==> src/rtl/rtype_sequencer.sv <==
// rtype_sequencer: hardwired fetch/execute control for register-to-register
// ALU instructions. Drives DataPath strobes, handshakes with the ALU
// (start/finished) under a timeout, and handles HI/LO writeback for MUL/DIV.
// All outputs are registered and decoded from the next state, so every
// strobe is high for exactly the cycle the FSM sits in its state.
module rtype_sequencer #(
  parameter int                     DATA_WIDTH    = 32,
  parameter int                     OP_WIDTH      = 5,
  parameter int                     REG_SEL_WIDTH = 4,
  parameter logic [OP_WIDTH-1:0]    OPC_MUL       = 5'b01110,
  parameter logic [OP_WIDTH-1:0]    OPC_DIV       = 5'b01111,
  parameter int                     ALU_TIMEOUT   = 64
) (
  input  logic                     Clock,
  input  logic                     clear,
  input  logic                     run,
  input  logic [DATA_WIDTH-1:0]    IR,
  input  logic                     finished,
  output logic                     PCout,
  output logic                     MARin,
  output logic                     IncPC,
  output logic                     RZin,
  output logic                     RZLOout,
  output logic                     RZHIout,
  output logic                     PCin,
  output logic                     Read,
  output logic                     MDRin,
  output logic                     MDRout,
  output logic                     IRin,
  output logic                     RFout,
  output logic                     RYin,
  output logic                     RFin,
  output logic                     RHIin,
  output logic                     RLOin,
  output logic [REG_SEL_WIDTH-1:0] RFSelect,
  output logic [OP_WIDTH-1:0]      opSelect,
  output logic                     start,
  output logic                     busy,
  output logic                     done,
  output logic                     error
);

  // IR field layout: opcode at the top, then Ra, Rb, Rc (MSB-first).
  localparam int OP_LSB = DATA_WIDTH - OP_WIDTH;
  localparam int RA_MSB = OP_LSB - 1;
  localparam int RB_MSB = RA_MSB - REG_SEL_WIDTH;
  localparam int RC_MSB = RB_MSB - REG_SEL_WIDTH;
  localparam int LOW_W  = RC_MSB + 1 - REG_SEL_WIDTH;

  localparam int                CNT_W    = $clog2(ALU_TIMEOUT) + 1;
  localparam logic [CNT_W-1:0]  CNT_LAST = CNT_W'(ALU_TIMEOUT - 1);

  typedef enum logic [3:0] {
    IDLE, T0, T1, T2, T3, T4, WAIT_ALU, T5, T6, DONE
  } state_t;

  // Registered control word; one field per DataPath/ALU output.
  typedef struct packed {
    logic                     pc_out;
    logic                     mar_in;
    logic                     inc_pc;
    logic                     rz_in;
    logic                     rz_lo_out;
    logic                     rz_hi_out;
    logic                     pc_in;
    logic                     read;
    logic                     mdr_in;
    logic                     mdr_out;
    logic                     ir_in;
    logic                     rf_out;
    logic                     ry_in;
    logic                     rf_in;
    logic                     rhi_in;
    logic                     rlo_in;
    logic [REG_SEL_WIDTH-1:0] rf_sel;
    logic [OP_WIDTH-1:0]      op_sel;
    logic                     start;
    logic                     busy;
    logic                     done;
  } ctl_t;

  state_t                   state, state_nxt;
  ctl_t                     ctl_q, ctl_nxt;
  logic [OP_WIDTH-1:0]      op_q;
  logic [REG_SEL_WIDTH-1:0] ra_q, rb_q, rc_q;
  logic [CNT_W-1:0]         cnt;
  logic                     hilo;
  logic                     alu_timeout;

  logic [OP_WIDTH-1:0]      ir_op;
  logic [REG_SEL_WIDTH-1:0] ir_ra, ir_rb, ir_rc;

  assign ir_op = IR[DATA_WIDTH-1 -: OP_WIDTH];
  assign ir_ra = IR[RA_MSB -: REG_SEL_WIDTH];
  assign ir_rb = IR[RB_MSB -: REG_SEL_WIDTH];
  assign ir_rc = IR[RC_MSB -: REG_SEL_WIDTH];

  // Low IR bits carry no R-type field; fold them away explicitly.
  if (LOW_W > 0) begin : g_unused
    logic unused_ir_low;
    assign unused_ir_low = ^IR[LOW_W-1:0];
  end

  assign hilo        = (op_q == OPC_MUL) || (op_q == OPC_DIV);
  assign alu_timeout = (state == WAIT_ALU) && !finished && (cnt == CNT_LAST);

  // State register.
  always_ff @(posedge Clock) begin
    if (!clear) state <= IDLE;
    else        state <= state_nxt;
  end

  // Next-state logic and Moore output decode of the next state.
  always_comb begin
    state_nxt = state;
    ctl_nxt   = '0;
    unique case (state)
      IDLE:     if (run) state_nxt = T0;
      T0:       state_nxt = T1;
      T1:       state_nxt = T2;
      T2:       state_nxt = T3;
      T3:       state_nxt = T4;
      T4:       state_nxt = WAIT_ALU;
      WAIT_ALU: begin
        // finished wins over a timeout landing on the same cycle
        if (finished)         state_nxt = T5;
        else if (alu_timeout) state_nxt = DONE;
      end
      T5:       state_nxt = hilo ? T6 : DONE;
      T6:       state_nxt = DONE;
      DONE:     state_nxt = run ? T0 : IDLE;
      default:  state_nxt = IDLE;
    endcase

    ctl_nxt.busy = (state_nxt != IDLE);
    unique case (state_nxt)
      T0: begin
        ctl_nxt.pc_out = 1'b1;
        ctl_nxt.mar_in = 1'b1;
        ctl_nxt.inc_pc = 1'b1;
        ctl_nxt.rz_in  = 1'b1;
      end
      T1: begin
        ctl_nxt.rz_lo_out = 1'b1;
        ctl_nxt.pc_in     = 1'b1;
        ctl_nxt.read      = 1'b1;
        ctl_nxt.mdr_in    = 1'b1;
      end
      T2: begin
        ctl_nxt.mdr_out = 1'b1;
        ctl_nxt.ir_in   = 1'b1;
      end
      T3: begin
        // fields are latched on this same edge, so take Rb straight from IR
        ctl_nxt.rf_sel = ir_rb;
        ctl_nxt.rf_out = 1'b1;
        ctl_nxt.ry_in  = 1'b1;
      end
      T4: begin
        ctl_nxt.rf_sel = rc_q;
        ctl_nxt.rf_out = 1'b1;
        ctl_nxt.rz_in  = 1'b1;
        ctl_nxt.op_sel = op_q;
        ctl_nxt.start  = 1'b1;
      end
      WAIT_ALU: begin
        ctl_nxt.op_sel = op_q;
        ctl_nxt.rz_in  = 1'b1;
      end
      T5: begin
        ctl_nxt.rz_lo_out = 1'b1;
        if (hilo) begin
          ctl_nxt.rlo_in = 1'b1;
        end else begin
          ctl_nxt.rf_sel = ra_q;
          ctl_nxt.rf_in  = 1'b1;
        end
      end
      T6: begin
        ctl_nxt.rz_hi_out = 1'b1;
        ctl_nxt.rhi_in    = 1'b1;
      end
      DONE:    ctl_nxt.done = 1'b1;
      default: ;
    endcase
  end

  // Output register.
  always_ff @(posedge Clock) begin
    if (!clear) ctl_q <= '0;
    else        ctl_q <= ctl_nxt;
  end

  // Capture opcode and register fields on entry to T3; later IR changes are ignored.
  always_ff @(posedge Clock) begin
    if (!clear) begin
      op_q <= '0;
      ra_q <= '0;
      rb_q <= '0;
      rc_q <= '0;
    end else if (state_nxt == T3) begin
      op_q <= ir_op;
      ra_q <= ir_ra;
      rb_q <= ir_rb;
      rc_q <= ir_rc;
    end
  end

  // WAIT_ALU cycle counter; held at zero outside WAIT_ALU so each entry starts fresh.
  always_ff @(posedge Clock) begin
    if (!clear)                 cnt <= '0;
    else if (state != WAIT_ALU) cnt <= '0;
    else                        cnt <= cnt + CNT_W'(1);
  end

  // Sticky timeout flag; only reset clears it.
  always_ff @(posedge Clock) begin
    if (!clear)           error <= 1'b0;
    else if (alu_timeout) error <= 1'b1;
  end

  assign PCout    = ctl_q.pc_out;
  assign MARin    = ctl_q.mar_in;
  assign IncPC    = ctl_q.inc_pc;
  assign RZin     = ctl_q.rz_in;
  assign RZLOout  = ctl_q.rz_lo_out;
  assign RZHIout  = ctl_q.rz_hi_out;
  assign PCin     = ctl_q.pc_in;
  assign Read     = ctl_q.read;
  assign MDRin    = ctl_q.mdr_in;
  assign MDRout   = ctl_q.mdr_out;
  assign IRin     = ctl_q.ir_in;
  assign RFout    = ctl_q.rf_out;
  assign RYin     = ctl_q.ry_in;
  assign RFin     = ctl_q.rf_in;
  assign RHIin    = ctl_q.rhi_in;
  assign RLOin    = ctl_q.rlo_in;
  assign RFSelect = ctl_q.rf_sel;
  assign opSelect = ctl_q.op_sel;
  assign start    = ctl_q.start;
  assign busy     = ctl_q.busy;
  assign done     = ctl_q.done;

endmodule

==> config.mk <==
export PLATFORM = asap7
export DESIGN_NAME = rtype_sequencer
export DESIGN_NICKNAME = d
export VERILOG_FILES = /design/src/rtl/rtype_sequencer.sv
export SDC_FILE = /design/constraint.sdc
export NUM_CORES = 1
export LEC_CHECK = 0
export CORE_UTILIZATION = 60
export CORNER = BC
export CTS_CLUSTER_DIAMETER = 25
export DETAILED_ROUTE_END_ITERATION = 10
export DONT_BUFFER_PORTS = 1
export GPL_TIMING_DRIVEN = 1
export PLACE_DENSITY = 0.77
export SLEW_MARGIN = 15
export SYNTH_ARGS = -nofsm -noshare
export SYNTH_HDL_FRONTEND = slang
export SYNTH_SLANG_ARGS = --single-unit
==> constraint.sdc <==
# times in ps, capacitances in fF
create_clock -name Clock -period 650 [get_ports Clock]
set_input_delay 65 -clock Clock [delete_from_list [all_inputs] [get_ports Clock]]
set_output_delay 65 -clock Clock [all_outputs]
set_load 2 [all_outputs]
# [Yosys cells after proc, flatten, opt, wreduce, memory -nomap -nowiden]
# Index checks and enable logic that the tools add are counted.
[totals] register_bits=52
[op_classes] addsub=1 n_eq_ne=22 muxes=20 n_bitwise=1 reduce_logical=13
[op_table] operator="$pmux 4 s10" n=1
[op_table] operator="$eq 4x3->1 const B" n=8
[op_table] operator="$eq 4x2->1 const B" n=4
[op_table] operator="$eq 4x4->1 const B" n=4
[op_table] operator="$mux 4" n=4
[op_table] operator="$pmux 4 s3" n=1
[op_table] operator="$mux 1" n=11
[op_table] operator="$eq 5x4->1 const B" n=2
[op_table] operator="$eq 4x1->1 const B" n=2
[op_table] operator="$reduce_or 2->1" n=4
[op_table] operator="$add 7x1->7 const B" n=1
[op_table] operator="$eq 7x6->1 const B" n=1
[op_table] operator="$mux 3" n=2
[op_table] operator="$logic_not 4->1" n=1
[op_table] operator="$ne 4x3->1 const B" n=1
[op_table] operator="$reduce_and 2->1" n=2
[op_table] operator="$reduce_bool 4->1" n=1
[op_table] operator="$reduce_or 3->1" n=1
[op_table] operator="$logic_and 1x1->1" n=2
[op_table] operator="$mux 2" n=1
[op_table] operator="$logic_not 1->1" n=1
[op_table] operator="$logic_or 1x1->1" n=1
[op_table] operator="$not 1->1" n=1

# [Longest topological paths before layout]
# Gate-level depths: netlist of run 1.
[depth] depth_word=9 mapped_depth=7 depth_no_buf=5

# [Least setup slack after synthesis of run 1]
# No wires, ideal clock.
[synth_timing] kind="register to register" start="register cnt[0]" end="register ctl_q, in the netlist opSelect[0]" setup_ps=15.2 t_arrival_ps=204.4 setup_slack_ps=430.3 stages_incl_launch_ff=6 period_less_slack_ps=219.7 path_cell_list="DFFHQNx1 -> OR5x2 -> OR4x2 -> OA221x2 -> AOI22x1 -> OA211x2"
[synth_via] elab_chain_len=8 word_cells_on_any_way=9 classes_between="3 x eq/ne; 3 x mux; 3 x reduce/logical"
[synth_lines] element="start, declared" line="86" rtl="logic [CNT_W-1:0] cnt;"
[synth_lines] element="start signal, assigned" line="213" rtl="else cnt <= cnt + CNT_W'(1);"
[synth_lines] element="$eq 7x6->1 *" line="105" rtl="assign alu_timeout = (state == WAIT_ALU) && !finished && (cnt == CNT_LAST);"
[synth_lines] element="$logic_and 1x1->1 *" line="105"
[synth_lines] element="$mux 4 *" line="127" rtl="else if (alu_timeout) state_nxt = DONE;"
[synth_lines] element="$mux 4 *" line="126" rtl="if (finished) state_nxt = T5;"
[synth_lines] element="$pmux 4 s10 *" line="117" rtl="unique case (state)"
[synth_lines] element="$eq 4x3->1" line="136" rtl="unique case (state_nxt)"
[synth_lines] element="$reduce_or 2->1 (no line) *"
[synth_lines] element="$reduce_and 2->1 (no line) *"
[synth_lines] element="end signal, assigned" line="191" rtl="else ctl_q <= ctl_nxt;"
[synth_lines] element="end, declared" line="83" rtl="ctl_t ctl_q, ctl_nxt;"
# Mark *: on every way between the ends. The rest lies on a longest branch, timed or not.
# A chain may end at the register's enable or synchronous reset.

# [Worst setup path in the final report of run 1]
[layout_timing] start="register state[1]" end="register ctl_q, in the netlist RZin"
[layout_via] elab_chain_len=9 word_cells_on_any_way=21 classes_between="12 x eq/ne; 5 x mux; 4 x reduce/logical"
[layout_lines] element="start, declared" line="82" rtl="state_t state, state_nxt;"
[layout_lines] element="start signal, assigned" line="110" rtl="else state <= state_nxt;"
[layout_lines] element="$eq 4x3->1" line="105, 117"
[layout_lines] element="$logic_and 1x1->1 (2 in series)" line="105"
[layout_lines] element="$mux 4" line="127"
[layout_lines] element="$mux 4" line="126"
[layout_lines] element="$pmux 4 s10 *" line="117"
[layout_lines] element="$eq 4x3->1 / $eq 4x1->1 (equally long branches)" line="136"
[layout_lines] element="$reduce_or 3->1 (no line) *"
[layout_lines] element="$mux 1 *" line="136"
# Marks and branches as above.

==> qor.tcl, run 1 <==
set qor(synthesis.instances) 226
set qor(cts_setup_buffers) 0
set qor(syn_avg_cell_area_um2) 0.133
set qor(cts_tree) {built}
set qor(worstPathBufferInverterCount) 1
set qor(yosys.area.top_type_share) 0.458
set qor(timing.critical_path.max_delay_family) {simple AND/OR/NAND/NOR gates}
set qor(vias_per_cell) 6.84
set qor(hold_violations) 0
set qor(port_buffers) 0
set qor(number_of_buffers_created_by_cts) 5
set qor(initial_core_util) 0.632
set qor(drv_cap) 0
set qor(aggregate_negative_setup_slack_ps) 0
set qor(antennaDiodeCount) 0
set qor(cts.sinks) 47
set qor(cp_slowest_stage_delay_ps) 63
set qor(design.portCount) 65
set qor(postSynth.asyncResetShare) 0
set qor(synth_ff_type) {DFFHQNx1_ASAP7_75t_R}
set qor(final_net_count) 252
set qor(global_route.usage.total) 0.0731
set qor(avg_wl_per_cell_um) 1.74
set qor(dominant_cell_type_by_count_on_the_critical_path) {AND4x1_ASAP7_75t_R}
set qor(yosysMostFrequentCell) {DFFHQNx1_ASAP7_75t_R}
set qor(cts.repair.resized) 0
set qor(finalCritPeriodShare) 0.365
set qor(p_leak_uw) 0.0200
set qor(vias) 1827
set qor(area.growth.synth_to_final_pct) 2.68
set qor(wire_length_of_the_first_global_routing_pass_um) 743
set qor(cp-end-kind) {flop}
set qor(finalSetupViolations) 0
set qor(transition_time_at_the_pin_with_the_least_slew_margin_ps) 104
set qor(yosysTopAreaCell) {DFFHQNx1_ASAP7_75t_R}
set qor(globalplace.congestion) 0.504
set qor(dp_hpwl_um) 349
set qor(final_max_slew_viol_count) 0
set qor(worstSetupPathType) {reg -> reg}
set qor(wirelength_um) 465
set qor(clock_path_buffers) 2
set qor(core_area_um2) 47.4
set qor(synth_seq_area_share) 0.458
set qor(route.antenna.remaining_nets) 0
set qor(cp-start-kind) {flop}
set qor(power-per-cell-area_nw_per_um2) 6910
set qor(layout-drive-gt1-share) 0.387
set qor(timing.slew.headroom) 0.675
set qor(cp_data_required_time_ps) 683
set qor(die_area_um2) 82.2
set qor(clk-insertion-delay-late_ps) 42
set qor(timing.hold.ws_ps) 19.2
set qor(synth.yosys.warnings) 1
set qor(vdd_ir_drop_max_v) 0.00156
set qor(ys_top_cells_by_area) {DFFHQNx1_ASAP7_75t_R 46%, OA211x2_ASAP7_75t_R 7.4%, INVx1_ASAP7_75t_R 6.1%, AND2x2_ASAP7_75t_R 5.8%, OR2x2_ASAP7_75t_R 3.8%}
set qor(setup_repair_after_global_routing_missed_its_margin) {no}
set qor(first_global_vias) 1735
set qor(timing.critical_path.arrival_ps) 270
set qor(outcome) {complete, no violations}
set qor(hold_path_class) {in -> reg}
set qor(slowest_stage_cell_crit_path) {AND4x1_ASAP7_75t_R}
set qor(synth_common_cells) {47 x DFFHQNx1_ASAP7_75t_R, 42 x INVx1_ASAP7_75t_R, 20 x AND2x2_ASAP7_75t_R}
set qor(placement_rows) 25
set qor(dieWidth_um) 9.06
set qor(die_h_um) 9.06
set qor(pin_count_of_the_biggest_net_entering_global_routing) 31
set qor(period_needed_ps) 237
set qor(clkSlewWorstSetupHoldPaths_ps) 32
set qor(hold_buffers) 0
set qor(drt_pre_antenna_iters) 2
set qor(library_cell_used_as_clock_root_buffer) {BUFx2_ASAP7_75t_R}
set qor(timing.critical_path.cells) {INVx1 -> AND4x1 -> AO221x2 -> AND4x1 -> AO32x2}
set qor(worst-path-max-fanout) 21
set qor(first_iter_violations) 37
set qor(number_of_distinct_library_cells_after_synthesis) 36
set qor(synth-seq-cells) 47
set qor(drc) 0
set qor(h_tree_depth) 2
set qor(synth.cell_area_um2) 29.9
set qor(max_freq_mhz) 4210
set qor(worst_case_clock_skew_ps) 4.18
set qor(mappedNetlistNets) 262
set qor(n_fill_cell) 241
set qor(grt.overflow.total) 0
## cell families (layout without fill, tap and decap cells)
| group | after synthesis | count (layout) | share of synthesized area |
|---|---|---|---|
| and+or+nand+nor | 71 | 71 | 0.221 |
| xor gates and xnor gates | 3 | 3 | 0.0161 |
| buffers and inverters | 59 | 50 | 0.109 |
| DFF | 47 | 47 | 0.458 |
| AOI/OAI and AO/OA | 45 | 45 | 0.192 |
| adders and majority gates | 1 | 1 | 0.00438 |
## routing by layer
layer / GRT usage / up-vias / share of wire / routed length (um)
M1: - / 731 / - / -
M6: 0 / 0 / 0 / 0
M5: 0.0325 / 0 / 0.049 / 23
M7: 0 / - / 0 / 0
M3: 0.142 / 106 / 0.46 / 215
M4: 0.0450 / 28 / 0.13 / 59
M2: 0.140 / 962 / 0.36 / 166
## sequential cells by signal, summed over array words and instances, names as in the netlist
register / flops
RFout: 1
done: 1
state: 4
RHIin: 1
PCout: 1
RLOin: 1
busy: 1
RZin: 1
ra_q: 4
error: 1
op_q: 5
rc_q: 4
opSelect: 5
RFSelect: 4
MDRout: 1
RFin: 1
RZLOout: 1
cnt: 7
start: 1
RYin: 1
PCin: 1
## layout by cell type (no fill, tap or decap), types with 2 or more instances in the layout
master	n
INVx1_ASAP7_75t_R	42
AND3x1_ASAP7_75t_R	12
AO221x2_ASAP7_75t_R	2
OR4x1_ASAP7_75t_R	3
NAND2x1_ASAP7_75t_R	6
NOR2x1_ASAP7_75t_R	3
AO222x2_ASAP7_75t_R	4
XOR2x2_ASAP7_75t_R	3
OA211x2_ASAP7_75t_R	19
OAI21x1_ASAP7_75t_R	3
DFFHQNx1_ASAP7_75t_R	47
AND2x2_ASAP7_75t_R	20
BUFx2_ASAP7_75t_R	5
OA31x2_ASAP7_75t_R	2
AO21x1_ASAP7_75t_R	5
OA21x2_ASAP7_75t_R	4
OR3x1_ASAP7_75t_R	2
AND4x1_ASAP7_75t_R	4
AOI22x1_ASAP7_75t_R	2
OR2x2_ASAP7_75t_R	13
## where the power goes
group          total (uW)  internal (uW)  switching, uW
Sequential            121            117           3.48
Clock                59.6           23.3           36.3
Combinational        32.5           14.3           18.1
## path summary, 6_finish.rpt
| kind | startpoint | endpoint | slack (ps) | depth (start not counted) |
|---|---|---|---|---|
| max reg2reg | state[1]$_SDFF_PN0_ | RZin$_SDFF_PN0_ | 413 | 5 |
| min | finished | RLOin$_SDFF_PN0_ | 19 | 1 |
| max | state[1]$_SDFF_PN0_ | RZin$_SDFF_PN0_ | 413 | 5 |
| min reg2reg | cnt[4]$_SDFF_PP0_ | cnt[4]$_SDFF_PP0_ | 47 | 2 |
## layout make-up
type / instances / area [um2] / area share
Sequential cell: 47 / 13.7 / 0.446
Multi-Input combinational cell: 120 / 13.0 / 0.422
Inverter: 42 / 1.84 / 0.0597
Tap cell: 50 / 1.46 / 0.0474
Clock buffer: 6 / 0.598 / 0.0194
Clock inverter: 2 / 0.175 / 0.00569
## stage by stage
step / setup WS (ps) / utilization / total power [uW] / instances / instance area (um2)
global route: 408 / 0.649 / 217 / 267 / 30.7
detailed placement: 417 / 0.633 / 157 / 259 / 30.0
finish: 413 / 0.649 / 213 / 267 / 30.7
global placement: 420 / 0.633 / 157 / 259 / 30.0
CTS: 417 / 0.649 / 213 / 267 / 30.7
floorplan: 430 / - / 159 / 226 / 29.9
Power figures use the tool's default switching activity.
==> inputs of run 2 (changes only) <==
==> constraint.sdc (replaced) <==
# times in ps, capacitances in fF
create_clock -name Clock -period 230 [get_ports Clock]
set_input_delay 23 -clock Clock [delete_from_list [all_inputs] [get_ports Clock]]
set_output_delay 23 -clock Clock [all_outputs]
set_load 2 [all_outputs]
==> run 2 against run 1 <==
Effect of this change: worst setup slack worse by 400 ps; design area up 5.5%; combinational power rose to 3.2 times the previous value; fmax up 9.2%; sequential power rose to 2.8 times the previous value; die area unchanged; clock power rose to 3.5 times the previous value; hold slack worse by 17 ps; power rose to 3.1 times the previous value; first-iteration DRC count down 27%; critical endpoint is now opSelect[3]$_SDFF_PN0_; largest cell class unchanged.
==> qor.tcl, run 2 (synthesis gave the netlist of run 1 again) <==
set qor(vias_per_cell) 6.65 ;# was 6.84
set qor(cp_data_required_time_ps) 262 ;# was 683 ps
set qor(largest_register_ffs) 7 ;# unchanged
set qor(register_to_register_setup_slack_ps) 13 ;# was 413 ps
set qor(cp_slowest_stage_delay_ps) 48 ;# was 63 ps
set qor(first_global_vias) 1792 ;# was 1735
set qor(worst_case_clock_skew_ps) 3.56 ;# was 4.18 ps
set qor(timing.rr.start) {cnt[2]$_SDFF_PP0_} ;# was state[1]$_SDFF_PN0_
set qor(commonest_non_fill_non_tap_cell_in_the_layout) {DFFHQNx1_ASAP7_75t_R} ;# unchanged
set qor(cts.repair.resized) 0 ;# unchanged
set qor(drt_pre_antenna_iters) 4 ;# was 2
set qor(die_h_um) 9.06 ;# unchanged
set qor(die_area_um2) 82.2 ;# unchanged
set qor(area.growth.synth_to_final_pct) 8.38 ;# was 2.68%
set qor(clk-insertion-delay-late_ps) 40 ;# was 42 ps
set qor(finalSetupViolations) 0 ;# unchanged
set qor(power.combinational.fraction) 0.162 ;# was 0.153
set qor(p_leak_uw) 0.0219 ;# was 0.0200 uW
set qor(share_seq_of_total_power) 0.519 ;# was 0.567
set qor(cellInternalPower_uw) 485 ;# was 155 uW
set qor(p_sw_frac) 0.252 ;# was 0.272
set qor(wire_length_of_the_first_global_routing_pass_um) 780 ;# was 743 um
set qor(port_buffers) 0 ;# unchanged
set qor(global_route.usage.total) 0.0759 ;# was 0.0731
set qor(avg_wl_per_cell_um) 1.67 ;# was 1.74 um
set qor(timing.critical_path.arrival_ps) 250 ;# was 270 ps
set qor(timing.slew.headroom) 0.807 ;# was 0.675
set qor(initial_core_util) 0.632 ;# unchanged
set qor(clkSlewWorstSetupHoldPaths_ps) 30 ;# was 32 ps
set qor(aggregate_negative_setup_slack_ps) 0 ;# unchanged
set qor(layout-drive-gt1-share) 0.434 ;# was 0.387
set qor(post_dp_cell_area_um2) 30.8 ;# was 30.0 um2
set qor(cp-endpoint) {opSelect[3]$_SDFF_PN0_} ;# was RZin$_SDFF_PN0_
set qor(switchingPower_uw) 164 ;# was 57.9 uW
set qor(first_iter_violations) 27 ;# was 37
set qor(core_area_um2) 47.4 ;# unchanged
set qor(h_tree_depth) 2 ;# unchanged
set qor(wirelength_um) 476 ;# was 465 um
set qor(route.antenna.remaining_nets) 0 ;# unchanged
set qor(hold_violations) 0 ;# unchanged
set qor(hold_path_class) {in -> reg} ;# unchanged
set qor(cts.sinks) 47 ;# unchanged
set qor(vias) 1894 ;# was 1827
set qor(timing.critical_path.cells) {OR5x2 -> OR4x2 -> OA221x2 -> AOI22x1 -> OA211x2} ;# was INVx1 -> AND4x1 -> AO221x2 -> AND4x1 -> AO32x2
set qor(design.portCount) 65 ;# unchanged
set qor(finalCritPeriodShare) 0.945 ;# was 0.365
set qor(transition_time_at_the_pin_with_the_least_slew_margin_ps) 61.6 ;# was 104 ps
set qor(library_cell_used_as_clock_root_buffer) {BUFx2_ASAP7_75t_R} ;# unchanged
set qor(regToRegEndpoint) {opSelect[3]$_SDFF_PN0_} ;# was RZin$_SDFF_PN0_
set qor(placement_rows) 25 ;# unchanged
set qor(worst_setup_path_startpoint) {cnt[2]$_SDFF_PP0_} ;# was state[1]$_SDFF_PN0_
set qor(vdd_ir_drop_max_v) 0.00453 ;# was 0.00156 V
set qor(globalplace.congestion) 0.510 ;# was 0.504
set qor(dp_hpwl_um) 354 ;# was 349 um
set qor(max_freq_mhz) 4600 ;# was 4210 MHz
set qor(final_cell_mix) {47 x DFFHQNx1_ASAP7_75t_R, 42 x INVx1_ASAP7_75t_R, 20 x AND2x2_ASAP7_75t_R} ;# unchanged
set qor(dieWidth_um) 9.06 ;# unchanged
set qor(r2r_cells) 5 ;# unchanged
set qor(antennaDiodeCount) 0 ;# unchanged
set qor(period_needed_ps) 217 ;# was 237 ps
set qor(final_net_count) 270 ;# was 252
set qor(cts_tree) {built} ;# unchanged
set qor(setup_repair_after_global_routing_missed_its_margin) {no} ;# unchanged
set qor(grt.overflow.total) 0 ;# unchanged
set qor(drv_cap) 0 ;# unchanged
set qor(power-per-cell-area_nw_per_um2) 20000 ;# was 6910 nW/um2
set qor(power_frac_clock) 0.319 ;# was 0.280
set qor(slowest_stage_cell_crit_path) {DFFHQNx1_ASAP7_75t_R} ;# was AND4x1_ASAP7_75t_R
set qor(cp-start-kind) {flop} ;# unchanged
set qor(design_area_um2) 32.5 ;# was 30.7 um2
set qor(pin_count_of_the_biggest_net_entering_global_routing) 28 ;# was 31
set qor(final_max_slew_viol_count) 0 ;# unchanged
set qor(worstSetupPathType) {reg -> reg} ;# unchanged
set qor(drc) 0 ;# unchanged
set qor(worst-path-max-fanout) 6 ;# was 21
set qor(outcome) {complete, no violations} ;# unchanged
set qor(cp-end-kind) {flop} ;# unchanged
set qor(clock_path_buffers) 2 ;# unchanged
set qor(number_of_buffers_created_by_cts) 5 ;# unchanged
set qor(largest-register) {cnt} ;# unchanged
run 2: cell count changes in the layout (fill, tap and decap cells not counted):
cell                delta
BUFx12_ASAP7_75t_R     -1
BUFx2_ASAP7_75t_R      +9
BUFx24_ASAP7_75t_R     +1
BUFx3_ASAP7_75t_R      +9
BUFx4f_ASAP7_75t_R     +2
INVx3_ASAP7_75t_R      -1
INVx5_ASAP7_75t_R      -1
run 2: metrics by stage:
step	setup WS [ps]	instances	utilization	hold slack, ps	power [uW]
floorplan	10.3	226	-	39.5	448
global placement	17.0	268	0.649	24.4	447
detailed placement	15.1	268	0.649	24.5	448
CTS	14.6	285	0.685	0.0723	649
global route	7.12	285	0.685	0.875	663
finish	12.7	285	0.685	2.10	649
run 2: layout make-up:
type                            instances  area [um2]
Tap cell                               50        1.46
Sequential cell                        47        13.7
Fill cell                             239        14.9
Inverter                               42        1.84
Timing Repair Buffer                   18        1.44
Multi-Input combinational cell        120        13.0
Clock buffer                            8        1.04
run 2: worst min path at each step:
stage | start | endpoint | slack [ps] | depth (start not counted)
after floorplan | clear | PCin$_SDFF_PN0_ | 40 | 2
after global placement | finished | RFin$_SDFF_PN0_ | 24 | 1
after detailed placement | finished | RLOin$_SDFF_PN0_ | 25 | 1
after CTS | finished | RHIin$_SDFF_PN0_ | 0.07 | 2
after global routing | finished | RHIin$_SDFF_PN0_ | 0.9 | 2
final | finished | RHIin$_SDFF_PN0_ | 2 | 2
run 2: power groups by stage:
stage	Clock [uW]	Sequential, uW	Combinational [uW]
2_1_floorplan	0	349	99.3
3_3_place_gp	0	349	97.9
3_5_place_dp	0	349	98.6
4_1_cts	208	337	105
5_1_grt	216	338	109
6_report	207	337	105
run 2: worst max-delay path: cells and delay by family (launching register included):
family          cells  cell delay, ps
simple gates        2              78
compound gates      3              82
flops               1              48
run 2: metal layers:
metal | wire [um] | GRT usage | share of wire
M3 | 222 | 0.152 | 0.47
M5 | 19 | 0.0276 | 0.040
M2 | 172 | 0.152 | 0.36
M7 | 0 | 0 | 0
M4 | 61 | 0.0398 | 0.13
M6 | 0 | 0 | 0
run 2: repair_timing:
action	CTS	global route
hold endpoints to repair	34	0
hold buffers	9	0
setup endpoints to repair	0	0
setup buffers	0	0
